--- config.mk ---
export PLATFORM = ihp-sg13g2
export DESIGN_NAME = wave_mem_reader_flat
export DESIGN_NICKNAME = d
export VERILOG_FILES = /design/src/rtl/wave_mem_reader_if.sv /design/src/rtl/wave_mem_reader.sv /design/src/flat_wrapper.sv
export SDC_FILE = /design/constraint.sdc
export NUM_CORES = 1
export LEC_CHECK = 0
export BUFFER_PORTS_ARGS = -buffer_cell sg13g2_buf_4
export CAP_MARGIN = 20
export CORE_AREA = 20 20 118 121
export DETAILED_ROUTE_END_ITERATION = 8
export DIE_AREA = 0 0 138 141
export PLACE_DENSITY = 0.88
export SLEW_MARGIN = 40
export SYNTH_ARGS = -nofsm -noshare
export SYNTH_HDL_FRONTEND = slang
export SYNTH_SLANG_ARGS = --single-unit
export TNS_END_PERCENT = 100
--- constraint.sdc ---
create_clock -name clk -period 1.79 [get_ports clk]
set_clock_uncertainty 0.2 [all_clocks]
set_input_delay 0.179 -clock clk [delete_from_list [all_inputs] [get_ports clk]]
set_output_delay 0.179 -clock clk [all_outputs]
set_load 0.02 [all_outputs]
--- src/rtl/wave_mem_reader_if.sv ---
// -----------------------------------------------------------------------------
// wave_mem_reader_if
// Bundles the sample-RAM read port and the output sample stream of the
// waveform memory reader.
//
// Signals:
//   rd          read enable towards the RAM
//   raddr       RAM read address
//   rdata       RAM read data, valid a fixed number of cycles after rd
//   dout        output sample
//   dout_valid  output sample valid
//   dout_ready  downstream accept; transfer when dout_valid && dout_ready
//
// Modports:
//   master  reader side (drives rd/raddr/dout/dout_valid)
//   slave   RAM + downstream side (drives rdata/dout_ready)
// -----------------------------------------------------------------------------
interface wave_mem_reader_if #(
    parameter int p_nbit_d = 8,
    parameter int p_nbit_a = 4
) ();
    logic                rd;
    logic [p_nbit_a-1:0] raddr;
    logic [p_nbit_d-1:0] rdata;
    logic [p_nbit_d-1:0] dout;
    logic                dout_valid;
    logic                dout_ready;

    modport master (
        output rd, raddr, dout, dout_valid,
        input  rdata, dout_ready
    );

    modport slave (
        input  rd, raddr, dout, dout_valid,
        output rdata, dout_ready
    );
endinterface

--- src/rtl/wave_mem_reader.sv ---
// -----------------------------------------------------------------------------
// wave_mem_reader
// Sequential read engine for the waveform sample RAM. After a start it reads
// len words from base_addr (address wraps modulo RAM depth), optionally
// repeating the pass until stop, absorbs the RAM read latency and delivers the
// samples as a valid/ready stream without loss or duplication.
//
// Parameters:
//   p_nbit_d      sample width
//   p_nbit_a      RAM address width (depth 2**p_nbit_a)
//   p_rd_latency  rd -> rdata latency, 1 or 2
//
// Ports:
//   clk, rst      clock, asynchronous active-high reset
//   start_i       start pulse, accepted only when idle
//   stop_i        abort pulse, honoured when not idle (wins over start)
//   base_addr_i   first address, sampled on accepted start
//   len_i         words per pass (0..2**p_nbit_a), sampled on accepted start
//   loop_en_i     repeat passes until stop, sampled on accepted start
//   busy_o        high while running or draining
//   done_o        pulse on the final transfer of a non-looping pass, or one
//                 cycle after a zero-length start
//   bus           RAM read port + output stream (master side)
// -----------------------------------------------------------------------------
module wave_mem_reader #(
    parameter int p_nbit_d     = 8,
    parameter int p_nbit_a     = 4,
    parameter int p_rd_latency = 2
) (
    input  logic                clk,
    input  logic                rst,
    input  logic                start_i,
    input  logic                stop_i,
    input  logic [p_nbit_a-1:0] base_addr_i,
    input  logic [p_nbit_a:0]   len_i,
    input  logic                loop_en_i,
    output logic                busy_o,
    output logic                done_o,
    wave_mem_reader_if.master   bus
);

    localparam int DEPTH = p_rd_latency + 1;
    localparam int CNT_W = 3;
    localparam int PTR_W = 2;

    localparam logic [CNT_W-1:0]  DEPTH_C  = CNT_W'(DEPTH);
    localparam logic [CNT_W-1:0]  CNT_ONE  = CNT_W'(1);
    localparam logic [PTR_W-1:0]  PTR_ONE  = PTR_W'(1);
    localparam logic [PTR_W-1:0]  PTR_LAST = PTR_W'(DEPTH - 1);
    localparam logic [p_nbit_a:0]   REM_ONE  = (p_nbit_a+1)'(1);
    localparam logic [p_nbit_a-1:0] ADDR_ONE = p_nbit_a'(1);

    localparam logic [1:0] S_IDLE  = 2'd0;
    localparam logic [1:0] S_RUN   = 2'd1;
    localparam logic [1:0] S_DRAIN = 2'd2;

    logic [1:0]              state_q, state_d;
    logic [p_nbit_a-1:0]     addr_q, addr_d;
    logic [p_nbit_a:0]       rem_q, rem_d;
    logic [p_nbit_a-1:0]     base_q, base_d;
    logic [p_nbit_a:0]       len_q, len_d;
    logic                    loop_q, loop_d;
    logic                    zlen_q, zlen_d;
    logic [p_rd_latency-1:0] tag_q, tag_d;
    logic [CNT_W-1:0]        cnt_q, cnt_d;
    logic [PTR_W-1:0]        wptr_q, wptr_d;
    logic [PTR_W-1:0]        rptr_q, rptr_d;
    logic [p_nbit_d-1:0]     buf_q [DEPTH];

    logic [CNT_W-1:0]        inflight;
    logic [CNT_W-1:0]        occ;
    logic                    tag_exit;
    logic                    buf_empty;
    logic                    dv;
    logic                    xfer;
    logic                    push;
    logic                    pop;
    logic                    issue;
    logic                    last_xfer;

    function automatic logic [PTR_W-1:0] ptr_inc(input logic [PTR_W-1:0] p);
        return (p == PTR_LAST) ? '0 : p + PTR_ONE;
    endfunction

    always_comb begin
        inflight = '0;
        for (int i = 0; i < p_rd_latency; i++) begin
            inflight = inflight + CNT_W'(tag_q[i]);
        end
    end

    assign occ       = inflight + cnt_q;
    assign tag_exit  = tag_q[p_rd_latency-1];
    assign buf_empty = (cnt_q == '0);

    // The buffer is fall-through: when it is empty the word leaving the
    // latency pipeline is presented directly, which gives the
    // p_rd_latency+1 first-word latency and lets a word that is accepted
    // on arrival bypass storage entirely.
    assign dv        = !buf_empty || tag_exit;
    assign xfer      = dv && bus.dout_ready;
    assign push      = tag_exit && !(buf_empty && bus.dout_ready);
    assign pop       = !buf_empty && bus.dout_ready;

    // Credit rule: words in flight plus words buffered never exceed DEPTH,
    // so every returning word has a buffer slot.
    assign issue     = (state_q == S_RUN) && (rem_q != '0) && (occ < DEPTH_C);

    // occ == 1 during a transfer means this is the last outstanding word.
    assign last_xfer = (state_q == S_DRAIN) && xfer && (occ == CNT_ONE) && !stop_i;

    assign bus.rd         = issue;
    assign bus.raddr      = addr_q;
    assign bus.dout_valid = dv;
    assign bus.dout       = !dv ? '0 : (buf_empty ? bus.rdata : buf_q[rptr_q]);
    assign busy_o         = (state_q != S_IDLE);
    assign done_o         = last_xfer || zlen_q;

    always_comb begin
        state_d = state_q;
        addr_d  = addr_q;
        rem_d   = rem_q;
        base_d  = base_q;
        len_d   = len_q;
        loop_d  = loop_q;
        zlen_d  = 1'b0;
        cnt_d   = cnt_q;
        wptr_d  = push ? ptr_inc(wptr_q) : wptr_q;
        rptr_d  = pop  ? ptr_inc(rptr_q) : rptr_q;

        tag_d    = tag_q;
        tag_d[0] = issue;
        for (int i = 1; i < p_rd_latency; i++) begin
            tag_d[i] = tag_q[i-1];
        end

        if (push && !pop) begin
            cnt_d = cnt_q + CNT_ONE;
        end else if (pop && !push) begin
            cnt_d = cnt_q - CNT_ONE;
        end

        case (state_q)
            S_IDLE: begin
                if (start_i) begin
                    if (len_i == '0) begin
                        zlen_d = 1'b1;
                    end else begin
                        base_d  = base_addr_i;
                        len_d   = len_i;
                        loop_d  = loop_en_i;
                        addr_d  = base_addr_i;
                        rem_d   = len_i;
                        state_d = S_RUN;
                    end
                end
            end
            S_RUN: begin
                if (issue) begin
                    addr_d = addr_q + ADDR_ONE;
                    if (rem_q == REM_ONE) begin
                        // Reload in the same cycle so looping has no bubble.
                        if (loop_q) begin
                            addr_d = base_q;
                            rem_d  = len_q;
                        end else begin
                            rem_d   = '0;
                            state_d = S_DRAIN;
                        end
                    end else begin
                        rem_d = rem_q - REM_ONE;
                    end
                end
            end
            S_DRAIN: begin
                if (last_xfer) begin
                    state_d = S_IDLE;
                end
            end
            default: state_d = S_IDLE;
        endcase

        // Abort discards everything outstanding; late rdata is ignored
        // because its tag is gone.
        if (stop_i && (state_q != S_IDLE)) begin
            state_d = S_IDLE;
            rem_d   = '0;
            tag_d   = '0;
            cnt_d   = '0;
            wptr_d  = '0;
            rptr_d  = '0;
        end
    end

    always_ff @(posedge clk or posedge rst) begin
        if (rst) begin
            state_q <= S_IDLE;
            addr_q  <= '0;
            rem_q   <= '0;
            base_q  <= '0;
            len_q   <= '0;
            loop_q  <= 1'b0;
            zlen_q  <= 1'b0;
            tag_q   <= '0;
            cnt_q   <= '0;
            wptr_q  <= '0;
            rptr_q  <= '0;
        end else begin
            state_q <= state_d;
            addr_q  <= addr_d;
            rem_q   <= rem_d;
            base_q  <= base_d;
            len_q   <= len_d;
            loop_q  <= loop_d;
            zlen_q  <= zlen_d;
            tag_q   <= tag_d;
            cnt_q   <= cnt_d;
            wptr_q  <= wptr_d;
            rptr_q  <= rptr_d;
        end
    end

    always_ff @(posedge clk) begin
        if (push) begin
            buf_q[wptr_q] <= bus.rdata;
        end
    end

    always_ff @(posedge clk) begin
        if (!rst) begin
            assert (!(push && !pop && (cnt_q == DEPTH_C)));
        end
    end

endmodule

--- src/flat_wrapper.sv ---
// flat-port wrapper written by rule: the top's interface ports become plain ports
module wave_mem_reader_flat 
#(
    parameter int p_nbit_d     = 8,
    parameter int p_nbit_a     = 4,
    parameter int p_rd_latency = 2
)
  (clk, rst, start_i, stop_i, base_addr_i, len_i, loop_en_i, busy_o, done_o, bus_rd, bus_raddr, bus_dout, bus_dout_valid, bus_rdata, bus_dout_ready);
  wave_mem_reader_if #(.p_nbit_d(p_nbit_d), .p_nbit_a(p_nbit_a)) bus_i ();
  input  logic clk;
  input  logic rst;
  input  logic start_i;
  input  logic stop_i;
  input  logic [p_nbit_a-1:0] base_addr_i;
  input  logic [p_nbit_a:0] len_i;
  input  logic loop_en_i;
  output logic busy_o;
  output logic done_o;
  output wire logic [$bits(bus_i.rd)-1:0] bus_rd;
  output wire logic [$bits(bus_i.raddr)-1:0] bus_raddr;
  output wire logic [$bits(bus_i.dout)-1:0] bus_dout;
  output wire logic [$bits(bus_i.dout_valid)-1:0] bus_dout_valid;
  input wire logic [$bits(bus_i.rdata)-1:0] bus_rdata;
  input wire logic [$bits(bus_i.dout_ready)-1:0] bus_dout_ready;
  assign bus_rd = bus_i.rd;
  assign bus_raddr = bus_i.raddr;
  assign bus_dout = bus_i.dout;
  assign bus_dout_valid = bus_i.dout_valid;
  assign bus_i.rdata = bus_rdata;
  assign bus_i.dout_ready = bus_dout_ready;
  wave_mem_reader #(.p_nbit_d(p_nbit_d), .p_nbit_a(p_nbit_a), .p_rd_latency(p_rd_latency)) u_core (.clk(clk), .rst(rst), .start_i(start_i), .stop_i(stop_i), .base_addr_i(base_addr_i), .len_i(len_i), .loop_en_i(loop_en_i), .busy_o(busy_o), .done_o(done_o), .bus(bus_i));
endmodule
-- Word-level counts from Yosys, hierarchy flattened
Memories as Yosys holds them, arrays and structs flattened.
Index checks and enable logic that the tools add are counted.
- register bits: 31
- memory bits (writable): 24
- input bits: 23
- word-level logic and storage cells: 108
- memories kept: 1
- add/sub/neg operators: 8
- order comparisons: 1
- equal/unequal tests: 15
- multiplexer cells: 38
- bitwise gates (word level): 1
- reductions and logical operators: 33
- memories (memory ; words ; bits a word ; rd ports ; clocked after memory_dff ; write ports ; line ; RTL):
    u_core.buf_q ; 3 ; 8 ; 1 ; 0 ; 1 ; wave_mem_reader.sv:68 ; logic [p_nbit_d-1:0] buf_q [DEPTH];
- operators with widths (cell ; number):
    two-way mux 5 bit ; 6
    two-way mux 2 bit ; 14
    two-way mux 4 bit ; 5
    two-way mux 8 bit ; 2
    logical AND 1 bit ; 12
    case mux 5 bit (2 select lines) ; 1
    two-way mux 3 bit ; 3
    != test 3 x 2 -> 1 bit (second input constant) ; 3
    != test 3 bit (second input constant) ; 3
    case mux 4 bit (2 select lines) ; 1
    AND reduction 4 bit ; 2
    nonzero test 2 bit ; 4
    == test 2 bit (second input constant) ; 3
    case mux 2 bit (3 select lines) ; 1
    AND reduction 6 bit ; 1
    nonzero test 3 bit ; 2
    == test 5 x 1 -> 1 bit (second input constant) ; 1
    logical NOT 1 bit ; 5
    logical NOT 5 bit ; 1
    two-way mux 1 bit ; 5
    nonzero test 5 bit ; 1
    subtractor 5 x 1 -> 5 bit (second input constant) ; 1
    adder 2 x 1 -> 2 bit (second input constant) ; 2
    adder 4 x 1 -> 4 bit (second input constant) ; 1
    other kinds (14) ; 16

-- Logic depth before layout (Yosys ltp)
Gate-level depths: netlist (run 1).
- word-level depth: 10
- depth in mapped cells: 7
- depth with buffers taken out: 6

-- Worst setup path before layout (run 1)
Ideal clock, no wire load.
- path kind: register to output
- from: register u_core.cnt_q[0]
- to: output bus_dout[1]
- arrival time: 0.899 ns
- required time: 1.411 ns
- path slack: 0.512 ns
- stages on the path, launching flop included: 7
- path through: dfrbpq_1 -> buf_8 -> nor3_2 -> buf_2 -> buf_1 -> nand3_1 -> o21ai_1
- longest elaborated chain between the ends: 4
- elaborated cells on any way between the ends: 5
- those cells by class: mux: 2; reduce/logical: 3
- RTL lines (item ; line ; RTL):
    start, declared ; wave_mem_reader.sv:65 ; logic [CNT_W-1:0] cnt_q, cnt_d;
    start signal, assigned ; wave_mem_reader.sv:217 ; cnt_q <= cnt_d;
    logical NOT 3 bit * ; wave_mem_reader.sv:94 ; assign buf_empty = (cnt_q == '0);
    logical NOT 1 bit ; wave_mem_reader.sv:100 ; assign dv = !buf_empty || tag_exit;
    logical OR 1 bit ; wave_mem_reader.sv:100 ;
    two-way mux 8 bit * ; wave_mem_reader.sv:115 ; assign bus.dout = !dv ? '0 : (buf_empty ? bus.rdata : buf_q[rptr_q]);
    end, declared ; flat_wrapper.sv:21 ; output wire logic [$bits(bus_i.dout)-1:0] bus_dout;
Every way passes the cells marked *; elsewhere a longest branch is shown, timed or not.

-- Worst setup path after layout (run 1)
- from: input len_i[0]
- to: register u_core.rem_q[2]
- longest elaborated chain between the ends: 3
- RTL lines (item ; line ; RTL):
    start, declared ; flat_wrapper.sv:15 ; input logic [p_nbit_a:0] len_i;
    logical NOT 5 bit ; wave_mem_reader.sv:146 ; if (len_i == '0) begin
    != test 3 bit (no line) ; -- ;
    AND reduction 4 bit (no line) ; -- ;
    end signal, assigned ; wave_mem_reader.sv:211 ; rem_q <= rem_d;
    end, declared ; wave_mem_reader.sv:59 ; logic [p_nbit_a:0] rem_q, rem_d;
Every way passes these cells.
A chain may end at the register's enable or synchronous reset.

==> flow_summary.toml, run 1 <==
[yosys]
synth_cells = 317
syn_area_mm2 = 0.00538
synth_cell_types = 28
yosysSeqAreaShare = 0.501
yosys_register_bits = 55
synth_area_per_cell_um2 = 17.0
synth_warnings = 1

[placement]
hpwlAfterDp_mm = 7.34
gp_congestion = 0.522
port_buffers = 38
place_inst = 383
post_dp_cell_area_mm2 = 0.00608

[hold_path]
worstHoldPathType = "input pin to asynchronous set/reset pin"

[timing]
post-route-period-util = 0.943
slew_violations = 0
grt_setup_unrepaired = "false"
fmax_ghz = 0.593
setup_viol = 0
min_period_ps = 1690
drv_fanout = 0
tightestPinTransition_ps = 387
hold_viol = 0
slew_headroom = 0.846
finalSetupTns_ps = 0

[worst_setup_path]
path_delay_family = "compound AO/OA/AOI/OAI gates"
end_kind = "flop"
crit_chain = "dlygate4sd3_1, buf_4, nor3_1, a21oi_1, o21ai_1, a21o_1, a21o_1"
cp-start-kind = "input pin"
crit_type = "input pin to flop"
cp_num_buf_inv = 2
critPathMaxStageDelay_ps = 360
worstPathRequired_ps = 1710
cp_slowest_cell = "dlygate4sd3_1"
crit_fanout = 8
cp_common_cell = "a21o_1"
worstPathArrival_ps = 1600

[floorplan]
die-area_mm2 = 0.0195
initial_core_util = 0.562
fp.dieH_um = 141
coreArea_mm2 = 0.00958
rows = 26
die_w_um = 138
num_tap_cells = 0
io_pins = 39

[route]
metal2_length_mm = 5.47
vias = 2528
viasPerCell = 6.11
firstDrtPassIters = 4
ant_nets = 0
wire_per_inst_um = 24.1
drc_errors = 0
drt-total-wl_mm = 9.99
drt_iter0_drc = 162
wl_metal4_um = 299
routed-wl-metal3_mm = 4.22

[finish]
mostFrequentLayoutCell = "dfrbpq_1"
fin_cells = 414
syn2layout_area_growth_pct = 22.0
final_cell_mix = "dfrbpq_1 (55), buf_4 (47), nand2_1 (39), mux2_1 (32)"
fill_cells = 421
final_nets = 438
stdcell_area_mm2 = 0.00656
drive_gt1_frac = 0.135
n_antenna_cell = 0

[run_status]
status = "finished, final reports clean"

[clock_network]
cts_max_path_buffers = 2
cts_buffers = 9
cts_root_buffer = "buf_4"
clk_latency_ps = 240
cts_tree = "built"
clk_pin_slew_ps = 50
clock_sinks = 55
htreeDepth = 3

[power_and_ir_drop]
power_density_mw_per_mm2 = 705
p_leak_uw = 0.239
ir_drop_uv = 5190

[run]
maxCapViolCount = 0

[global_route]
gr-total-overflow = 0
grt_usage = 0.0714
grt_pass1_wl_mm = 15.9
grt_pass1_vias = 2660
grt_antenna_before_repair = 0
grt_max_degree = 9
[layer usage]
| metal | up-vias | part of all wire | GRT usage |
|---|---|---|---|
| Metal5 | - | 0 | 0 |
| Metal2 | 1158 | 0.55 | 0.190 |
| Metal4 | 0 | 0.030 | 0.000984 |
| Metal3 | 55 | 0.42 | 0.107 |
| Metal1 | 1315 | - | - |
[stage by stage]
step	setup WS, ps	util	hold slack, ps	power, uW
2_1_floorplan	512	-	31.7	3610
3_3_place_gp	356	0.635	86.5	4080
3_5_place_dp	278	0.635	97.7	4150
4_1_cts	54.0	0.685	30.5	4610
5_1_grt	25.4	0.685	35.0	4850
6_report	103	0.685	34.7	4630
[final cells by class]
class	instances	area, um2	share of cell area
Clock buffer	9	131	0.0199
Tie cell	24	174	0.0265
Inverter	18	98.0	0.0149
Clock inverter	1	5.44	0.000829
Multi-Input combinational cell	228	2420	0.368
Timing Repair Buffer	79	1050	0.159
Sequential cell	55	2690	0.410
[worst paths after layout]
| check | from | to | slack (ps) | cells past startpoint |
|---|---|---|---|---|
| max | len_i[0] | u_core.rem_q[2] | 100 | 7 |
| min | rst | u_core.base_q[2] | 30 | 2 |
| max reg2reg | u_core.cnt_q[1] | u_core.rem_q[4] | 250 | 6 |
| min reg2reg | u_core.len_q[2] | u_core.len_q[2] | 120 | 2 |
| max in group asynchronous | rst | u_core.rem_q[1] | 1060 | 3 |
| min in group clk | bus_dout_ready | u_core.rptr_q[0] | 40 | 5 |
[cell usage after synthesis (all sizes together)]
| cell | instances | area share |
|---|---|---|
| mux2 | 32 | 0.11 |
| a221oi | 10 | 0.027 |
| nor3 | 12 | 0.024 |
| a21oi | 25 | 0.042 |
| o21ai | 21 | 0.035 |
| dfrbpq | 55 | 0.50 |
| a22oi | 3 | 0.0060 |
| xor2 | 2 | 0.0054 |
| nor2 | 25 | 0.034 |
| nor2b | 11 | 0.019 |
| buf | 15 | 0.031 |
| nand3 | 12 | 0.020 |
| and2 | 2 | 0.0034 |
| and4 | 4 | 0.011 |
| xnor2 | 2 | 0.0054 |
| nand2 | 40 | 0.055 |
| a21o | 8 | 0.019 |
| or2 | 3 | 0.0051 |
| inv | 18 | 0.018 |
| tiehi | 1 | 0.0013 |
| nand2b | 9 | 0.015 |
| nand4 | 2 | 0.0040 |
| nor4 | 5 | 0.010 |
[where the power goes]
group	internal (uW)	switching [uW]
logic	791	861
clock network	187	250
registers	2290	245
total	3270	1360
[cell families after synthesis]
logic type                count (synthesis)  share of synthesized area
buffers and inverters                    33                     0.0489
muxes                                    32                      0.108
DFF                                      55                      0.501
and+or+nand+nor                         125                      0.201
other                                     1                    0.00135
AOI/OAI and AO/OA                        67                      0.129
xor gates and xnor gates                  4                     0.0108
[what timing repair did]
action,CTS,global route
endpoints found under the setup margin,0,5
setup buffers,0,0
resized for setup,0,3
hold buffers,21,0
hold endpoints to repair,40,0
[sequential cells by signal, indices dropped and copies added, names as in the netlist]
signal,flops
u_core.tag_q,2
u_core.cnt_q,3
u_core.len_q,5
u_core.zlen_q,1
u_core.loop_q,1
u_core.base_q,4
u_core.buf_q,24
u_core.rem_q,5
u_core.bus.raddr,4
u_core.state_q,2
u_core.rptr_q,2
u_core.wptr_q,2
(Power assumes the default switching activity.)
==> run 2: changes to the inputs <==
--- a/config.mk
+++ b/config.mk
@@ -5,11 +5,12 @@
 export SDC_FILE = /design/constraint.sdc
 export NUM_CORES = 1
 export LEC_CHECK = 0
+export ABC_AREA = 1
 export BUFFER_PORTS_ARGS = -buffer_cell sg13g2_buf_4
 export CAP_MARGIN = 20
-export CORE_AREA = 20 20 118 121
+export CORE_AREA = 20 20 117 120
 export DETAILED_ROUTE_END_ITERATION = 8
-export DIE_AREA = 0 0 138 141
+export DIE_AREA = 0 0 137 140
 export PLACE_DENSITY = 0.88
 export SLEW_MARGIN = 40
 export SYNTH_ARGS = -nofsm -noshare
==> run 2 against run 1 <==
Net effect: via count increased by 8.7%; die area decreased by 1.4%; core utilization increased by 3.0 points.
==> flow_summary.toml, run 2 <==
[timing]
min_period_ps = 1650
tightestPinTransition_ps = 327
finalSetupTns_ps = 0
setup_viol = 0
hold_viol = 0
slew_headroom = 0.869
post-route-period-util = 0.921
drv_fanout = 0
fmax_ghz = 0.607
grt_setup_unrepaired = "false"
slew_violations = 0

[yosys]
synth_area_per_cell_um2 = 14.7
synth_warnings = 1
synth_compound_area_frac = 0.184
yosys.cell_count.top_type = "nand2_1"
synth_area_leaders = "dfrbpq_1 (51%), nand2_1 (11%), o21ai_1 (8.3%)"
synth_xor_xnor_area_share = 0.0166
synth-simple-area-share = 0.196
synth_ff_type = "dfrbpq_1"
yosysSeqAreaShare = 0.513
yosys.area.top_type = "dfrbpq_1"
syn_area_mm2 = 0.00525
muxShareOfSynthArea = 0.0242
yosys_register_bits = 55
synth_cells = 356
synth_common_cells = "nand2_1 (76), dfrbpq_1 (55), o21ai_1 (48)"
synth_cell_types = 24
synth_top_area_frac = 0.513
synth_comb_area_leader = "simple AND/OR/NAND/NOR gates"

[route]
metal2_length_mm = 5.74
wl_metal4_um = 306
drt_iter0_drc = 232
firstDrtPassIters = 4
ant_nets = 0
vias = 2749
viasPerCell = 5.95
routed-wl-metal3_mm = 4.23
wire_per_inst_um = 22.3
drc_errors = 0
drt-total-wl_mm = 10.3

[global_route]
grt_usage = 0.0762
metal2_usage = 0.204
grt_pass1_vias = 2781
gr-total-overflow = 0
grt_max_degree = 9
use_metal4 = 0.00123
grt_antenna_before_repair = 0
grt_pass1_wl_mm = 16.9
grt_busiest_layer = "Metal2"
metal3_usage = 0.112

[clock_network]
clk_pin_slew_ps = 50
cts_max_path_buffers = 2
clk_latency_ps = 240
cts_tree = "built"
clock_sinks = 55
post-cts-setup-buffer-count = 0
cts_buffers = 9
cts_root_buffer = "buf_4"
htreeDepth = 3

[power_and_ir_drop]
p_leak_uw = 0.205
power_density_mw_per_mm2 = 798
switching_share = 0.325
pwr-share-comb = 0.400
power.total_uw = 5200
clkPwrFrac = 0.085
p_switching_uw = 1690
ir_drop_uv = 6480
share_seq_of_total_power = 0.514
p_int_uw = 3510

[floorplan]
die-area_mm2 = 0.0192
rows = 25
coreArea_mm2 = 0.00912
io_pins = 39
die_w_um = 137
fp.dieH_um = 140
initial_core_util = 0.576
num_tap_cells = 0

[finish]
drive_gt1_frac = 0.123
utilization = 0.715
final_nets = 486
mostFrequentLayoutCell = "nand2_1"
n_antenna_cell = 0
syn2layout_area_growth_pct = 24.2
fin_cells = 462
largest_reg_flops = 24
final_cell_mix = "nand2_1 (76), dfrbpq_1 (55), o21ai_1 (48), buf_4 (47), a21oi_1 (43)"
top_regs = "u_core.buf_q: 24 flops, u_core.len_q: 5 flops, u_core.rem_q: 5 flops"
top_register = "u_core.buf_q"

[hold_path]
worstHoldPathType = "input pin to flop"

[worst_setup_path]
cp-start-kind = "flop"
worstPathRequired_ps = 1410
crit_type = "flop to primary output"
worstPathArrival_ps = 1270
crit_fanout = 5
end_kind = "primary output"

[placement]
hpwlAfterDp_mm = 7.97
gp_congestion = 0.528
port_buffers = 38
place_inst = 432

[run_status]
status = "finished, final reports clean"

[run]
maxCapViolCount = 0
-- run 2: cell types whose count changed in the layout (fill, tap and decap cells not counted), sizes merged, moves of 8 or more --
| cell | delta |
|---|---|
| nand2 | +37 |
| mux2 | -25 |
| a221oi | -8 |
| inv | +23 |
| a21oi | +18 |
| o21ai | +27 |
-- run 2: final cells by class --
| cell class | count | area (um2) |
|---|---|---|
| tie cells | 24 | 174 |
| flip-flops and latches | 55 | 2690 |
| multi-input cells | 247 | 2210 |
| repair buffers | 85 | 1080 |
| clock inverters | 1 | 5.44 |
| clock buffers | 9 | 131 |
| fillers | 431 | 2600 |
| inverters | 41 | 227 |
-- run 2: worst paths after layout --
check                                      to  depth (start not counted)               start  slack (ps)
max                                    done_o                          8     u_core.cnt_q[0]         140
min                         u_core.state_q[1]                          4              stop_i          20
min reg2reg                u_core.buf_q[0][0]                          2  u_core.buf_q[0][0]          90
min in group asynchronous     u_core.len_q[0]                          2                 rst          90
max in group asynchronous    u_core.rptr_q[0]                          4                 rst         920
max reg2reg                   u_core.rem_q[3]                         11     u_core.cnt_q[0]         250
-- run 2: worst max-delay path, cell delays in order, from the launching register on --
cell and delay (ps):
dfrbpq_1 240, inv_2 90, o21ai_1 140, nand2_1 110, nand2_1 60, nand2_1 80, nor2_1 110, or2_1 100
buf_4 100
-- run 2: per-stage QoR --
| stage | area [um2] | worst slack [ps] | hold slack (ps) |
|---|---|---|---|
| 2_1_floorplan | 5420 | 341 | 66.6 |
| 3_3_place_gp | 6050 | 357 | 78.2 |
| 3_5_place_dp | 6050 | 224 | 82.9 |
| 4_1_cts | 6520 | 81.7 | 3.07 |
| 5_1_grt | 6520 | 11.9 | 16.6 |
| 6_report | 6520 | 142 | 20.2 |
-- run 2: repair_timing --
item	in CTS	in global routing
setup endpoints to repair	0	5
hold buffers	20	0
hold endpoints to repair	37	0
gates resized for setup	0	2
-- run 2: kinds of logic after synthesis --
family	count (synthesis)
AND/OR/NAND/NOR	131
AO/OA/AOI/OAI	103
flip-flops	55
buffers and inverters	53
multiplexers	7
XOR/XNOR	6
other	1
-- run 2: metal layers --
| layer | up-vias | part of all wire |
|---|---|---|
| Metal1 | 1411 | - |
| Metal2 | 1270 | 0.56 |
| Metal3 | 68 | 0.41 |
| Metal4 | 0 | 0.030 |
| Metal5 | - | 0 |
-- run 2: power groups by stage --
stage / registers (uW) / logic, uW / clock network [uW]
detailed placement: 2700 / 2040 / 0
floorplan: 2650 / 1320 / 0
CTS: 2670 / 2080 / 457
global placement: 2670 / 1950 / 0
finish: 2680 / 2080 / 444
global route: 2710 / 2320 / 491
==> run 3: changes to the inputs <==
--- a/config.mk
+++ b/config.mk
@@ -8,10 +8,10 @@
 export ABC_AREA = 1
 export BUFFER_PORTS_ARGS = -buffer_cell sg13g2_buf_4
 export CAP_MARGIN = 20
-export CORE_AREA = 20 20 117 120
+export CORE_AREA = 20 20 120 123
 export DETAILED_ROUTE_END_ITERATION = 8
-export DIE_AREA = 0 0 137 140
-export PLACE_DENSITY = 0.88
+export DIE_AREA = 0 0 140 143
+export PLACE_DENSITY = 0.84
 export SLEW_MARGIN = 40
 export SYNTH_ARGS = -nofsm -noshare
 export SYNTH_HDL_FRONTEND = slang
==> run 3 against run 2 <==
Net effect: via count shrank 2.3%; die area grew 4.4%; routed wire length shrank 2.8%; first-iteration DRC count shrank 9.1%; maximum frequency shrank 1.5%; register-to-register slack lost 100 ps; worst hold slack gained 54 ps; sequential share of layout area shrank 0.092 points; flip-flop and latch count is the same; clock power shrank 0.9%; largest cell class unchanged; highest routed layer unchanged.
==> flow_summary.toml, run 3 (synthesis results as in run 2) <==
[run_status]
status = "finished, final reports clean"

[floorplan]
num_tap_cells = 0
die_w_um = 140
coreArea_mm2 = 0.00981
fp.dieH_um = 143
rows = 26
initial_core_util = 0.535
die-area_mm2 = 0.0200
io_pins = 39

[timing]
grt_setup_unrepaired = "false"
hold_slack_ps = 74.3
slew_headroom = 0.879
setup_ws_ps = 117
min_period_ps = 1670
setup_viol = 0
slew_violations = 0
drv_fanout = 0
finalSetupTns_ps = 0
post-route-period-util = 0.934
hold_viol = 0
tightestPinTransition_ps = 303
fmax_ghz = 0.598

[placement]
gp_congestion = 0.506
hpwlAfterDp_mm = 7.66
port_buffers = 38
dpl_worst_slack_ps = 175
place_inst = 430

[worst_setup_path]
crit_type = "flop to primary output"
cp-start-kind = "flop"
cp_common_cell = "nor2b_2"
critPathMaxStageDelay_ps = 230
r2r_end = "u_core.rem_q[2]"
end_kind = "primary output"
regToRegStartpoint = "u_core.state_q[0]"
worstPathRequired_ps = 1410
worstPathArrival_ps = 1290
startpoint = "u_core.state_q[0]"
r2r_slack_ps = 150
crit_chain = "nor2b_2, inv_2, o21ai_1, nand3_1, nor2b_2, buf_4"
reg2reg_depth = 10
crit_fanout = 6
critPathCapture = "bus_rd"
cp_slowest_cell = "dfrbpq_1"

[finish]
final_nets = 485
fin_cells = 461
drive_gt1_frac = 0.124
top_regs = "u_core.buf_q: 24 flops, u_core.len_q: 5 flops, u_core.rem_q: 5 flops"
final_cell_mix = "nand2_1 (75), dfrbpq_1 (55), o21ai_1 (48), buf_4 (48), a21oi_1 (43)"
n_antenna_cell = 0
multi_input_area_mm2 = 0.00222
mostFrequentLayoutCell = "nand2_1"
largest_reg_flops = 24
seqCellArea_mm2 = 0.00269
syn2layout_area_growth_pct = 24.5
fill_cells = 490
top_register = "u_core.buf_q"

[clock_network]
cts_max_path_buffers = 2
clk_latency_ps = 230
cts_tree = "built"
htreeDepth = 3
cts_buffers = 9
clk_pin_slew_ps = 50
clock_sinks = 55
cts_root_buffer = "buf_4"

[global_route]
grt_usage = 0.0704
grt_max_degree = 9
grt_pass1_wl_mm = 16.0
gr-total-overflow = 0
grt_pass1_vias = 2682
grt_antenna_before_repair = 0

[power_and_ir_drop]
power.total_uw = 5190
ir_drop_uv = 7980
power_density_mw_per_mm2 = 794
p_leak_uw = 0.244

[run]
maxCapViolCount = 0

[hold_path]
worstHoldPathType = "input pin to flop"

[route]
wire_per_inst_um = 21.7
drc_errors = 0
viasPerCell = 5.82
drt-total-wl_mm = 9.99
ant_nets = 0
vias = 2685
firstDrtPassIters = 4
drt_iter0_drc = 211
==> run 3: worst min-delay path by stage <==
stage	to	slack, ps	from	cells past startpoint
after floorplan	u_core.zlen_q	70	start_i	2
after global placement	u_core.buf_q[0][4]	80	u_core.buf_q[0][4]	2
after detailed placement	u_core.buf_q[1][4]	80	u_core.buf_q[1][4]	2
after CTS	u_core.tag_q[0]	40	stop_i	4
after global routing	u_core.tag_q[0]	80	stop_i	4
final	u_core.tag_q[0]	70	stop_i	4
==> run 3: power breakdown <==
part,internal (uW),switching (uW)
sequential,2440,246
clock,187,252
combinational,889,1170
total,3520,1670
==> run 3: area by class of cell <==
class                           count  share of cell area
Clock buffer                        9              0.0200
Clock inverter                      1            0.000833
Inverter                           41              0.0347
Multi-Input combinational cell    247               0.340
Sequential cell                    55               0.412
Tie cell                           24              0.0267
Timing Repair Buffer               84               0.166
==> run 3: repair_timing <==
item	in CTS	in global routing
setup buffers	0	0
hold buffers	21	0
endpoints found under the setup margin	0	5
gates resized for setup	0	3
endpoints found under the hold margin	37	0
==> run 3: per-layer routing <==
| metal | wire, um | GRT usage | vias up | part of all wire |
|---|---|---|---|---|
| Metal4 | 314 | 0.00264 | 0 | 0.031 |
| Metal2 | 5500 | 0.187 | 1218 | 0.55 |
| Metal5 | 0 | 0 | - | 0 |
| Metal3 | 4180 | 0.104 | 52 | 0.42 |
| Metal1 | - | - | 1415 | - |
==> run 3: critical path: cells and delay by family, from the launching register on <==
kind	cells	cell delay (ps)
and+or+nand+nor	3	430
DFF	1	230
AOI/OAI and AO/OA	1	200
buffers and inverters	2	200
==> run 3: through the flow <==
step           area (um2)  utilization
6_report             6540        0.666
5_1_grt              6540        0.666
4_1_cts              6520        0.665
3_5_place_dp         6040        0.616
3_3_place_gp         6040        0.616
2_1_floorplan        5420            -
